$ cat config.mk
export PLATFORM = ihp-sg13g2
export DESIGN_NAME = main_mem_port
export DESIGN_NICKNAME = d
export VERILOG_FILES = /design/src/rtl/main_mem_port.sv
export SDC_FILE = /design/constraint.sdc
export NUM_CORES = 1
export LEC_CHECK = 0
export BUFFER_PORTS_ARGS = -buffer_cell sg13g2_buf_1
export CORE_MARGIN = 30
export CORE_UTILIZATION = 42
export CTS_CLUSTER_SIZE = 4
export DETAILED_ROUTE_END_ITERATION = 16
export HOLD_SLACK_MARGIN = 0.05
export PLACE_DENSITY_LB_ADDON = 0.08
export SLEW_MARGIN = 20
export SYNTH_ARGS = -nofsm -noshare
export SYNTH_HDL_FRONTEND = slang
export SYNTH_SLANG_ARGS = --single-unit
$ cat constraint.sdc
create_clock -name clk -period 3.25 [get_ports clk]
set_input_delay 0.65 -clock clk [delete_from_list [all_inputs] [get_ports clk]]
set_output_delay 0.65 -clock clk [all_outputs]
set_load 0.01 [all_outputs]
$ cat src/rtl/main_mem_port.sv
// main_mem_port: in-order store queue with load forwarding in front of a single-port synchronous word RAM
module main_mem_port #(
  parameter int ADDR_W = 16,
  parameter int SQ_DEPTH = 4,
  parameter int RAM_LATENCY = 2
) (
  input  logic                      clk,
  input  logic                      reset,
  input  logic                      main_mem_in_valid,
  input  logic [31:0]               main_mem_in_addr,
  input  logic [31:0]               main_mem_in_data,
  output logic                      main_mem_in_ready,
  input  logic                      main_mem_out_valid,
  input  logic [31:0]               main_mem_out_addr,
  output logic                      main_mem_out_ready,
  output logic [31:0]               main_mem_out_data,
  output logic                      ram_en,
  output logic                      ram_we,
  output logic [ADDR_W-1:0]         ram_addr,
  output logic [31:0]               ram_wdata,
  input  logic [31:0]               ram_rdata,
  output logic [$clog2(SQ_DEPTH):0] sq_count
);
  localparam int PW = $clog2(SQ_DEPTH);
  localparam int QW = PW + 1;
  localparam int CW = $clog2(RAM_LATENCY + 1);
  typedef enum logic [2:0] {IDLE, ISSUE, WAIT, RESP, TURN} state_t;
  state_t state;
  logic [PW-1:0] head, tail, idx;
  logic [CW-1:0] cnt;
  logic [ADDR_W-1:0] sq_addr [SQ_DEPTH];
  logic [31:0] sq_data [SQ_DEPTH];
  logic [ADDR_W-1:0] st_word, ld_word;
  logic [31:0] fwd;
  logic hit, accept, issue, enq, drain, done, unused_addr;
  assign st_word = main_mem_in_addr[ADDR_W+1:2];
  assign ld_word = main_mem_out_addr[ADDR_W+1:2];
  assign unused_addr = ^{main_mem_in_addr[31:ADDR_W+2], main_mem_in_addr[1:0],
                         main_mem_out_addr[31:ADDR_W+2], main_mem_out_addr[1:0]};
  assign accept = state == IDLE && main_mem_out_valid;
  assign issue = accept && !hit;
  assign drain = sq_count != '0 && !issue;
  assign enq = main_mem_in_valid && !main_mem_in_ready && sq_count != QW'(SQ_DEPTH) && !accept;
  assign done = state == WAIT && cnt == CW'(RAM_LATENCY - 1);
  always_comb begin
    hit = 1'b0;
    fwd = '0;
    idx = head;
    for (int i = 0; i < SQ_DEPTH; i++) begin
      idx = head + PW'(i);
      if (QW'(i) < sq_count && sq_addr[idx] == ld_word) begin
        hit = 1'b1;
        fwd = sq_data[idx];
      end
    end
  end
  always_ff @(posedge clk or negedge reset) begin
    if (!reset) begin
      state <= IDLE;
      cnt <= '0;
      head <= '0;
      tail <= '0;
      sq_count <= '0;
      main_mem_in_ready <= 1'b0;
      main_mem_out_ready <= 1'b0;
      main_mem_out_data <= '0;
      ram_en <= 1'b0;
      ram_we <= 1'b0;
      ram_addr <= '0;
      ram_wdata <= '0;
    end else begin
      state <= issue ? ISSUE : accept ? RESP : state == ISSUE ? WAIT : done ? RESP :
               state == RESP ? TURN : state == TURN ? IDLE : state;
      cnt <= state == WAIT ? cnt + CW'(1) : '0;
      head <= head + PW'(drain);
      tail <= tail + PW'(enq);
      sq_count <= sq_count + {{PW{1'b0}}, enq} - {{PW{1'b0}}, drain};
      main_mem_in_ready <= enq;
      main_mem_out_ready <= (accept && hit) || done;
      main_mem_out_data <= accept && hit ? fwd : done ? ram_rdata : main_mem_out_data;
      ram_en <= issue || drain;
      ram_we <= drain;
      ram_addr <= issue ? ld_word : drain ? sq_addr[head] : ram_addr;
      ram_wdata <= drain ? sq_data[head] : ram_wdata;
    end
  end
  always_ff @(posedge clk) begin
    if (enq) begin
      sq_addr[tail] <= st_word;
      sq_data[tail] <= main_mem_in_data;
    end
  end
endmodule

After elaboration in Yosys (flattened, before gate mapping)
Memory sizes are Yosys's and may differ from the RTL's.
Index checks and enable logic that the tools add are counted.

operators by class
  magnitude comparators = 4
  add/subtract/negate cells = 8
  multiplexer cells = 21
  reductions and logical operators = 23
  eq/ne operators = 10

operator list
  operator                                                              number
  32-bit 2-to-1 mux                                                     6
  16-bit == test                                                        4
  16-bit 2-to-1 mux                                                     2
  3-bit 2-to-1 mux                                                      6
  1-bit logical AND                                                     12
  3-bit by 2-bit == test with 1-bit output (second input constant)      2
  1-bit by 3-bit < comparator with 1-bit output (first input constant)  2
  2-bit by 3-bit < comparator with 1-bit output (first input constant)  2
  1-bit 2-to-1 mux                                                      6
  6-bit nonzero test                                                    1
  2-bit by 1-bit adder with 2-bit output                                2
  2-bit by 1-bit adder with 2-bit output (second input constant)        2
  2-bit adder (second input constant)                                   2
  1-bit zero test                                                       4
  2-bit nonzero test                                                    2
  3-bit by 1-bit adder with 3-bit output                                1
  3-bit by 1-bit == test with 1-bit output (second input constant)      1
  3-bit == test (second input constant)                                 1
  3-bit zero test                                                       1
  3-bit != test (second input constant)                                 1
  3-bit nonzero test                                                    1
  3-bit by 1-bit subtractor with 3-bit output                           1
  2-bit by 1-bit == test with 1-bit output (second input constant)      1
  1-bit logical OR                                                      2
  2-bit 2-to-1 mux                                                      1

word-level totals
  word-level logic and storage cells = 80
  memory bits (writable) = 192
  memories = 2
  bits in registers = 96

memory list
  name     words  width  read ports  clocked after Yosys merged registers in  wr ports  line  source
  sq_data  4      32     4           0                                        1         32    logic [31:0] sq_data [SQ_DEPTH];
  sq_addr  4      16     4           0                                        1         31    logic [ADDR_W-1:0] sq_addr [SQ_DEPTH];

Depth between registers and ports, before layout
Gate-level depths: netlist of the first run.
An unclocked memory read counts as a cell.

  word-level depth = 13
  depth in mapped cells = 17
  gate-level depth less buffers = 9

Worst setup path before layout of the first run
Ideal clock, no wire load.

  path type = input -> register
  start = input main_mem_out_addr[6]
  end = register main_mem_out_data[23]
  path slack = 0.914 ns
  setup time = 0.138 ns
  cell stages on the path = 15
  path buffers = 6
  arrival = 2.198 ns
  required time = 3.112 ns
  path through = buf_2 -> or2_1 -> mux2_1 -> a221oi_1 -> and4_1 -> and4_1 -> buf_8 -> or2_1 -> buf_2 -> or3_2 -> buf_8 -> nand2_2 -> buf_8 -> buf_16 -> a221oi_1

on the way
  cells in the longest elaborated chain, start to end = 8

ends and longest elaborated chain
  item                                                     line  source
  start: declaration                                       14    input logic [31:0] main_mem_out_addr,
  16-bit == test                                           51    if (QW'(i) < sq_count && sq_addr[idx] == ld_word) begin
  1-bit logical AND                                        51
  1-bit 2-to-1 mux (4 in a row)                            51
  1-bit logical AND                                        80    main_mem_out_data <= accept && hit ? fwd : done ? ram_rdata : main_mem_out_data;
  32-bit 2-to-1 mux or 2-bit nonzero test (tied branches)  --
  end signal: assignment                                   80
  end: declaration                                         16    output logic [31:0] main_mem_out_data,

Several ways; a longest one is shown, not always the timed one.
A chain may end at the register's enable or synchronous reset.

Worst setup path after layout of the first run
  start = register head[1]
  end = register ram_wdata[11] (read register of sq_data)

on the way
  cells in the longest elaborated chain, start to end = 11

ends and longest elaborated chain
  item                                                                              line  source
  start: declaration                                                                29    logic [PW-1:0] head, tail, idx;
  start signal: assignment                                                          75    head <= head + PW'(drain);
  2-bit by 1-bit adder with 2-bit output or memory read 4 x 16 bit (tied branches)  --
  memory read 4 x 16 bit or 16-bit == test (tied branches)                          --
  16-bit == test or 1-bit logical AND (tied branches)                               51
  1-bit logical AND or 1-bit 2-to-1 mux (tied branches)                             51
  1-bit 2-to-1 mux (3 in a row)                                                     51
  1-bit zero test                                                                   41    assign issue = accept && !hit;
  1-bit logical AND                                                                 41
  1-bit zero test                                                                   42    assign drain = sq_count != '0 && !issue;
  1-bit logical AND                                                                 42
  end: declaration                                                                  20    output logic [31:0] ram_wdata,

Several ways; a longest one is shown, not always the timed one.

==> impl_metrics.ini, run 1 <==
[pwr]
p_sw_share_pct = 28.4
ir_worst_vdd_mv = 11.7
seq_power_share_pct = 38.3
power_leakage_uw = 2.59
internal_power_uw = 15200
clkPwrFrac_pct = 27.5
pwr-share-comb_pct = 34.1
power_uw = 21200
switchingPower_uw = 6010
power.density_nw_per_um2 = 536

[synthesis]
yosysMostFrequentCell = mux2_1
synth_cell_type_count = 38
syn_avg_cell_area_um2 = 17.8
syn_area_um2 = 32600
synth_top_area_share_pct = 43.3
post-synth-top-area-cell = dfrbpq_1
ys_ff_latch = 288
synthTopCellsByArea = dfrbpq_1, mux2_1, a21oi_1
syn_inst = 1830
synth_ff_type = dfrbpq_1
yosysSeqAreaShare_pct = 43.3
netlist_top_cells_count = mux2_1, dfrbpq_1, a21oi_1, nor2_1, nor2b_1
ys_warn_count = 1

[floorplanning]
taps = 0
dieWidth_um = 339
coreArea_um2 = 76700
die-area_um2 = 115000
num_rows = 73
die_h_um = 339
initial_core_util_pct = 42.5
io_pins = 219

[route]
top_layer = Metal5
wl_metal3_um = 35400
routedWlPerCell_um = 32.8
ant_nets = 0
vias_per_cell = 6.28
metal2_length_um = 39900
vias = 14800
route.metal4.wl_um = 1960
drc = 0
drtPass1Iterations = 5
drt_iter0_drc = 788
drt_wl_total_um = 77200

[global_route]
grt_overflow = 0
grt_pass1_wl_um = 116000
grt_pass1_vias = 15500
antenna_found_initial = 0
grt_max_degree = 17
track_usage_pct = 8.65

[placed_design]
port-buffer-count = 186
dp.cells = 2252
place_congestion = 0.527
hpwl_um = 61400

[cells_and_area]
fin_util_pct = 51.6
final_cells = 2352
final_nets = 2478
final_layout_size_suffix_gt1_share_pct = 5.91
n_antenna_cell = 0
synthToLayoutAreaGrowth_pct = 21.3

[clock_network]
cts.sinks = 288
cts_tree = built
htreeDepth = 4
cts-root-buf = buf_16
clkTransAtPathRegs_ns = 0.02
worstSkewPairLatency_ns = 0.32
clock_path_buffers = 3
cts_buffers = 89

[worst_setup_path]
r2r.worst_path.cells = 13
end_kind = flip-flop
arrival_ns = 3.14
critPathKind = reg -> reg
rrSetupSlack_ns = 0.30
required_ns = 3.45
setup.worst_path.start = head[1]$_DFF_PN0_
reg2reg_from = head[1]$_DFF_PN0_
worstPathMaxFanout = 8
start_kind = flip-flop

[worst_hold_path]
min_from = cnt[0]$_DFF_PN0_
holdPathStages = 1
holdCritPathClass = reg -> reg

[timing]
min_period_ns = 2.95
grt_setup_unrepaired = false
post-route-period-util_pct = 90.6
setup_tns_ns = 0
hold_ws_ns = 0.272
fmax_mhz = 340
drv_fanout = 1
drv_slew = 0
finalClockSkew_ns = 0.00937
maxSlewHeadroom_pct = 78.1
finalSetupViolCount = 0
hold_viol_final = 0
max_slew.worst_pin.slew_ns = 0.549

[outcome]
status = complete, but fails checks
violations = fanout limit

[job]
drv_cap = 0
placed cells by master (no fill, tap or decap), drive strengths merged, types with 7 or more instances in the layout:
| master | n |
|---|---|
| a22oi | 18 |
| a21o | 14 |
| nor2b | 121 |
| and4 | 7 |
| dfrbpq | 288 |
| nand4 | 7 |
| nor3 | 34 |
| mux2 | 319 |
| nand2b | 24 |
| o21ai | 66 |
| buf | 528 |
| and2 | 14 |
| nor2 | 122 |
| xnor2 | 58 |
| xor2 | 11 |
| nor4 | 67 |
| a21oi | 210 |
| or2 | 10 |
| tiehi | 192 |
| nand3 | 25 |
| nand2 | 39 |
| a221oi | 69 |
| or3 | 41 |
| mux4 | 19 |
| inv | 43 |
per-stage QoR:
step | worst slack [ns] | area (µm²)
after floorplan | 0.914 | 34000
after global placement | 0.177 | 35100
after CTS | 0.119 | 39500
final | 0.305 | 39600
after detailed placement | 0.176 | 35100
after global routing | 0.0165 | 39600
timing repair:
item,CTS,global route
hold buffers,0,0
setup buffers,0,3
endpoints found under the setup margin,0,12
resized for setup,0,1
hold endpoints to repair,0,0
flip-flops by register name, summed over array words and instances, names as in the netlist, 3 cells and up:
signal             flops
sq_data              128
sq_count               3
state                  3
ram_addr              16
ram_wdata             32
main_mem_out_data     32
sq_addr               64
cells by family after synthesis:
family | after synthesis | share of synthesized area [%]
muxes | 338 | 20.0
DFF | 288 | 43.3
other | 1 | 0.0223
xor gates and xnor gates | 69 | 3.07
buffers and inverters | 240 | 7.07
and+or+nand+nor | 517 | 14.7
AOI/OAI and AO/OA | 377 | 11.9
metal layers:
metal / vias up / track usage, %
Metal1: 7670 / -
Metal4: 2 / 0.120
Metal5: - / 0
Metal2: 6811 / 20.7
Metal3: 292 / 14.4
power groups by stage:
stage / clock network, µW / logic (µW) / registers [µW]
finish: 5830 / 7240 / 8120
floorplan: 0 / 5700 / 7880
global placement: 0 / 7150 / 8110
CTS: 5870 / 7290 / 8150
global route: 6040 / 7990 / 8300
detailed placement: 0 / 7230 / 8160
critical path: stages, from the launching register on:
cell and delay [ns]:
dfrbpq_1 0.31, buf_2 0.21, buf_1 0.21, mux2_1 0.21, xnor2_1 0.11, a21oi_1 0.12, or4_1 0.21, or4_1 0.33
o21ai_1 0.17, nor3_2 0.16, nor2_1 0.13, buf_1 0.19, buf_1 0.24, mux2_1 0.20
path summary, 6_finish.rpt:
kind / to
hold reg to reg: cnt[0]$_DFF_PN0_
hold / removal: cnt[0]$_DFF_PN0_
max in group asynchronous: ram_wdata[28]$_DFFE_PN0P_
min in group asynchronous: main_mem_out_data[6]$_DFFE_PN0P_
setup / recovery: ram_wdata[11]$_DFFE_PN0P_
setup reg to reg: ram_wdata[11]$_DFFE_PN0P_
layout make-up:
cell class | instances | area [µm²]
Clock buffer | 97 | 4400
Fill cell | 4309 | 37100
Inverter | 43 | 236
Multi-Input combinational cell | 1301 | 16200
Sequential cell | 288 | 14100
Tie cell | 192 | 1390
Timing Repair Buffer | 431 | 3240
Note: power is estimated with default switching activity, not from simulation.
==> inputs of run 2 (changes only) <==
--- a/config.mk
+++ b/config.mk
@@ -7,7 +7,7 @@
 export LEC_CHECK = 0
 export BUFFER_PORTS_ARGS = -buffer_cell sg13g2_buf_1
 export CORE_MARGIN = 30
-export CORE_UTILIZATION = 42
+export CORE_UTILIZATION = 56
 export CTS_CLUSTER_SIZE = 4
 export DETAILED_ROUTE_END_ITERATION = 16
 export HOLD_SLACK_MARGIN = 0.05
==> run 2 against run 1 <==
Net effect:
- the run still ends with fanout limit unresolved
- flip-flop and latch count unchanged
- worst hold slack gained 0.0050 ns
- final cell count decreased by 0.34%
- critical path type unchanged
==> impl_metrics.ini, run 2 (synthesis results as in run 1) <==
[outcome]
status = complete, but fails checks
violations = fanout limit

[clock_network]
cts-root-buf = buf_8
clock_path_buffers = 3
cts_tree = built
cts.sinks = 288
clkTransAtPathRegs_ns = 0.02
cts_buffers = 89
worstSkewPairLatency_ns = 0.39
hold_buffers = 0
cts_resized = 0
htreeDepth = 4
cts_setup_buffers = 0

[timing]
drv_fanout = 1
setup_ws_ns = 0.186
finalClockSkew_ns = 0.0111
setup_tns_ns = 0
post-route-period-util_pct = 94.3
grt_setup_unrepaired = false
drv_slew = 0
finalSetupViolCount = 0
hold_ws_ns = 0.277
fmax_mhz = 326
maxSlewHeadroom_pct = 81.8
min_period_ns = 3.06
hold_viol_final = 0
max_slew.worst_pin.slew_ns = 0.455

[global_route]
grt_pass1_vias = 15200
antenna_found_initial = 1
grt_overflow = 0
grt_pass1_wl_um = 110000
track_usage_pct = 10.4
grt_max_degree = 17

[placed_design]
dp_slack_ns = 0.252
place_congestion = 0.533
place_area_um2 = 35100
hpwl_um = 57900
port-buffer-count = 186

[floorplanning]
die_h_um = 301
die-area_um2 = 90800
initial_core_util_pct = 56.8
dieWidth_um = 301
num_rows = 63
io_pins = 219
coreArea_um2 = 57400
taps = 0

[worst_setup_path]
arrival_ns = 3.32
start_kind = flip-flop
cp_slowest_cell = or4_1
rrSetupSlack_ns = 0.19
crit_end = main_mem_out_data[24]$_DFFE_PN0P_
slowest_delay_ns = 0.37
reg2reg_from = head[1]$_DFF_PN0_
cp_cell_sequence = buf_2 -> buf_1 -> mux2_1 -> mux2_1 -> xnor2_1 -> nand4_1 -> or4_1 -> o21ai_1 -> nor2_1 -> nor2_1 -> buf_1 -> a221oi_1
required_ns = 3.50
critPathKind = reg -> reg
setup.worst_path.start = head[1]$_DFF_PN0_
r2r.worst_path.cells = 12
end_kind = flip-flop
r2r_end = main_mem_out_data[24]$_DFFE_PN0P_
worstPathMaxFanout = 8

[pwr]
ir_worst_vdd_mv = 8.71
switchingPower_uw = 5950
pwr-share-comb_pct = 34.0
power_leakage_uw = 1.43
power.density_nw_per_um2 = 535
p_sw_share_pct = 28.2
seq_power_share_pct = 38.5
internal_power_uw = 15100
clkPwrFrac_pct = 27.5

[job]
drv_cap = 0

[route]
drtPass1Iterations = 5
drc = 0
drt_wl_total_um = 73800
drt_iter0_drc = 970
vias_per_cell = 6.44
ant_nets = 0
routedWlPerCell_um = 31.5
vias = 15100

[cells_and_area]
final_area_um2 = 39400
synthToLayoutAreaGrowth_pct = 21.0
largest-register = sq_data
largest_reg_flops = 128
mostFrequentLayoutCells = buf_1, mux2_1, dfrbpq_1
final_layout_size_suffix_gt1_share_pct = 5.33
n_antenna_cell = 0
reg_top3 = sq_data x128, sq_addr x64
final_nets = 2470
final_common_cell = buf_1

[worst_hold_path]
min_from = cnt[0]$_DFF_PN0_
holdCritPathClass = reg -> reg
## run 2: cell count changes in the layout (fill, tap and decap cells not counted), sizes merged
cell / change
buf: -8
## run 2: worst min path at each step
stage                             to  slack (ns)  cells after the start
finish              cnt[0]$_DFF_PN0_        0.28                      1
CTS                 cnt[0]$_DFF_PN0_        0.27                      1
floorplan           cnt[0]$_DFF_PN0_        0.25                      1
detailed placement  cnt[0]$_DFF_PN0_        0.27                      1
global route        cnt[0]$_DFF_PN0_        0.29                      1
global placement    cnt[0]$_DFF_PN0_        0.26                      1
## run 2: area by class of cell
class,instances,area [µm²]
Fill cell,2605,17900
Inverter,43,236
Multi-Input combinational cell,1301,16200
Sequential cell,288,14100
Clock buffer,97,4380
Tie cell,192,1390
Timing Repair Buffer,423,3140
## run 2: critical path: cells and delay by family (launching register included)
| kind | cells | cell delay [ns] |
|---|---|---|
| compound gates | 2 | 0.30 |
| simple gates | 4 | 1.19 |
| mux | 2 | 0.37 |
| flops | 1 | 0.30 |
| xor+xnor | 1 | 0.09 |
| buf+inv | 3 | 0.67 |
## run 2: routing by layer
| layer | vias up | track usage (%) | routed length (µm) |
|---|---|---|---|
| Metal1 | 7645 | - | - |
| Metal2 | 6953 | 25.9 | 38100 |
| Metal3 | 478 | 16.3 | 32200 |
| Metal4 | 15 | 0.536 | 3420 |
| Metal5 | - | 0 | 99 |
## run 2: stage by stage
stage          cells  total power [µW]  utilization, %
3_3_place_gp    2247             15000            61.1
4_1_cts         2344             21100            68.7
6_report        2344             21100            68.7
2_1_floorplan   2021             13600               -
5_1_grt         2344             22100            68.7
3_5_place_dp    2247             15300            61.1
## run 2: power groups by stage
stage          Combinational, µW  Clock [µW]  Sequential [µW]
2_1_floorplan               5700           0             7880
3_3_place_gp                6940           0             8090
3_5_place_dp                7100           0             8150
4_1_cts                     7170        5810             8140
5_1_grt                     7820        5960             8290
6_report                    7170        5790             8120
==> inputs of run 3 (changes only) <==
--- a/config.mk
+++ b/config.mk
@@ -6,9 +6,11 @@
 export NUM_CORES = 1
 export LEC_CHECK = 0
 export BUFFER_PORTS_ARGS = -buffer_cell sg13g2_buf_1
+export CELL_PAD_IN_SITES_DETAIL_PLACEMENT = 0
+export CELL_PAD_IN_SITES_GLOBAL_PLACEMENT = 1
 export CORE_MARGIN = 30
-export CORE_UTILIZATION = 56
-export CTS_CLUSTER_SIZE = 4
+export CORE_UTILIZATION = 52
+export CTS_CLUSTER_SIZE = 5
 export DETAILED_ROUTE_END_ITERATION = 16
 export HOLD_SLACK_MARGIN = 0.05
 export PLACE_DENSITY_LB_ADDON = 0.08
==> run 3 against run 2 <==
Net effect:
- the flow still finishes with violations (fanout limit)
- die area increased by 6.1%
- worst hold slack got worse by 0.00058 ns
- via count decreased by 1.2%
- clock-buffer cell count decreased by 16
- sequential share of layout area increased by 0.59 points
==> impl_metrics.ini, run 3 (synthesis results as in run 1) <==
[outcome]
status = complete, but fails checks
violations = fanout limit

[route]
vias = 14900
ant_nets = 0
drc = 0
drtPass1Iterations = 4
routedWlPerCell_um = 31.9
vias_per_cell = 6.39
drt_iter0_drc = 849
drt_wl_total_um = 74400

[floorplanning]
io_pins = 219
num_rows = 66
die_h_um = 310
dieWidth_um = 310
taps = 0
die-area_um2 = 96300
initial_core_util_pct = 52.3
coreArea_um2 = 62400

[clock_network]
htreeDepth = 4
cts-root-buf = buf_8
clkTransAtPathRegs_ns = 0.02
cts_tree = built
clock_path_buffers = 3
worstSkewPairLatency_ns = 0.40
cts.sinks = 288
cts_buffers = 75

[cells_and_area]
final_common_cell = buf_1
n_antenna_cell = 0
largest-register = sq_data
synthToLayoutAreaGrowth_pct = 19.0
final_nets = 2461
reg_top3 = sq_data x128, sq_addr x64
mostFrequentLayoutCells = buf_1, mux2_1, dfrbpq_1
largest_reg_flops = 128
final_area_um2 = 38800
final_layout_size_suffix_gt1_share_pct = 4.93

[timing]
max_slew.worst_pin.slew_ns = 0.585
min_period_ns = 2.98
finalClockSkew_ns = 0.00871
grt_setup_unrepaired = false
setup_tns_ns = 0
maxSlewHeadroom_pct = 76.6
drv_fanout = 1
hold_viol_final = 0
drv_slew = 0
post-route-period-util_pct = 91.7
finalSetupViolCount = 0
fmax_mhz = 336

[worst_setup_path]
arrival_ns = 3.23
rrSetupSlack_ns = 0.27
cp_cell_sequence = buf_2 -> buf_2 -> buf_1 -> mux2_1 -> or2_1 -> a21oi_1 -> or4_1 -> or4_1 -> o21ai_1 -> nor2_2 -> nor2_1 -> buf_1 -> a221oi_1
start_kind = flip-flop
slowest_delay_ns = 0.34
r2r_end = main_mem_out_data[22]$_DFFE_PN0P_
cp_slowest_cell = or4_1
reg2reg_from = head[1]$_DFF_PN0_
crit_buf_inv = 4
critPathKind = reg -> reg
end_kind = flip-flop
required_ns = 3.50
worstPathMaxFanout = 8
r2r.worst_path.cells = 13
critPathTopFamily = simple AND/OR/NAND/NOR gates

[worst_hold_path]
holdCritPathClass = reg -> reg
min_from = cnt[0]$_DFF_PN0_
holdPathStages = 1
min_to = cnt[0]$_DFF_PN0_

[pwr]
power.density_nw_per_um2 = 525
ir_worst_vdd_mv = 6.55
power_leakage_uw = 1.75

[job]
drv_cap = 0

[placed_design]
place_congestion = 0.536
place_area_um2 = 35100
hpwl_um = 59600
port-buffer-count = 186

[global_route]
grt_pass1_vias = 15200
grt_pass1_wl_um = 112000
grt_overflow = 0
track_usage_pct = 9.91
grt_max_degree = 17
antenna_found_initial = 0
==> run 3: cell count changes in the layout (fill, tap and decap cells not counted), sizes merged <==
cell / delta
buf: -11
inv: +1
==> run 3: worst max-delay path by stage <==
stage                         start                           endpoint  slack (ns)  depth (start not counted)
3_5_place_dp      head[1]$_DFF_PN0_  main_mem_out_data[24]$_DFFE_PN0P_        0.20                         13
5_1_grt           head[1]$_DFF_PN0_  main_mem_out_data[22]$_DFFE_PN0P_        0.08                         13
2_1_floorplan  main_mem_out_addr[6]  main_mem_out_data[23]$_DFFE_PN0P_        0.91                         15
6_report          head[1]$_DFF_PN0_  main_mem_out_data[22]$_DFFE_PN0P_        0.27                         13
4_1_cts           head[1]$_DFF_PN0_  main_mem_out_data[22]$_DFFE_PN0P_        0.21                         13
3_3_place_gp   main_mem_out_addr[5]  main_mem_out_data[24]$_DFFE_PN0P_        0.27                         11
==> run 3: per-layer routing <==
metal,global-route usage [%],vias up,wire length (µm)
Metal2,24.5,6891,38700
Metal1,-,7632,-
Metal4,0.201,0,2570
Metal5,0,-,0
Metal3,15.8,394,33100
==> run 3: worst register-to-register path, delay by kind of cell (launching register included) <==
family | cells | stage delay (ns)
compound gates | 3 | 0.43
flops | 1 | 0.29
mux | 1 | 0.16
buf+inv | 4 | 0.80
simple gates | 5 | 1.16
==> run 3: stage by stage <==
step | hold slack [ns] | total power (µW) | cells | util (%) | setup slack, ns
finish | 0.277 | 20400 | 2334 | 62.2 | 0.270
global route | 0.283 | 21400 | 2334 | 62.2 | 0.0778
CTS | 0.274 | 20400 | 2334 | 62.2 | 0.209
detailed placement | 0.267 | 15400 | 2252 | 56.3 | 0.205
global placement | 0.263 | 15200 | 2252 | 56.3 | 0.267
floorplan | 0.253 | 13600 | 2021 | - | 0.914
==> run 3: where the power goes <==
group	internal [µW]	total [µW]	switching [µW]
Sequential	7250	8120	872
Clock	3590	4980	1390
Combinational	3630	7260	3630
==> run 3: layout make-up <==
class                   count  area, µm²
clock buffers              81       3650
clock inverters             1       7.26
fillers                  3101      23600
inverters                  43        236
multi-input cells        1301      16200
flip-flops and latches    288      14100
tie cells                 192       1390
repair buffers            428       3220
==> run 3: what timing repair did <==
action                     CTS  global route
hold buffers                 0             0
setup endpoints to repair    0             8
hold endpoints to repair     0             0
setup buffers                0             0
gates resized for setup      0             1
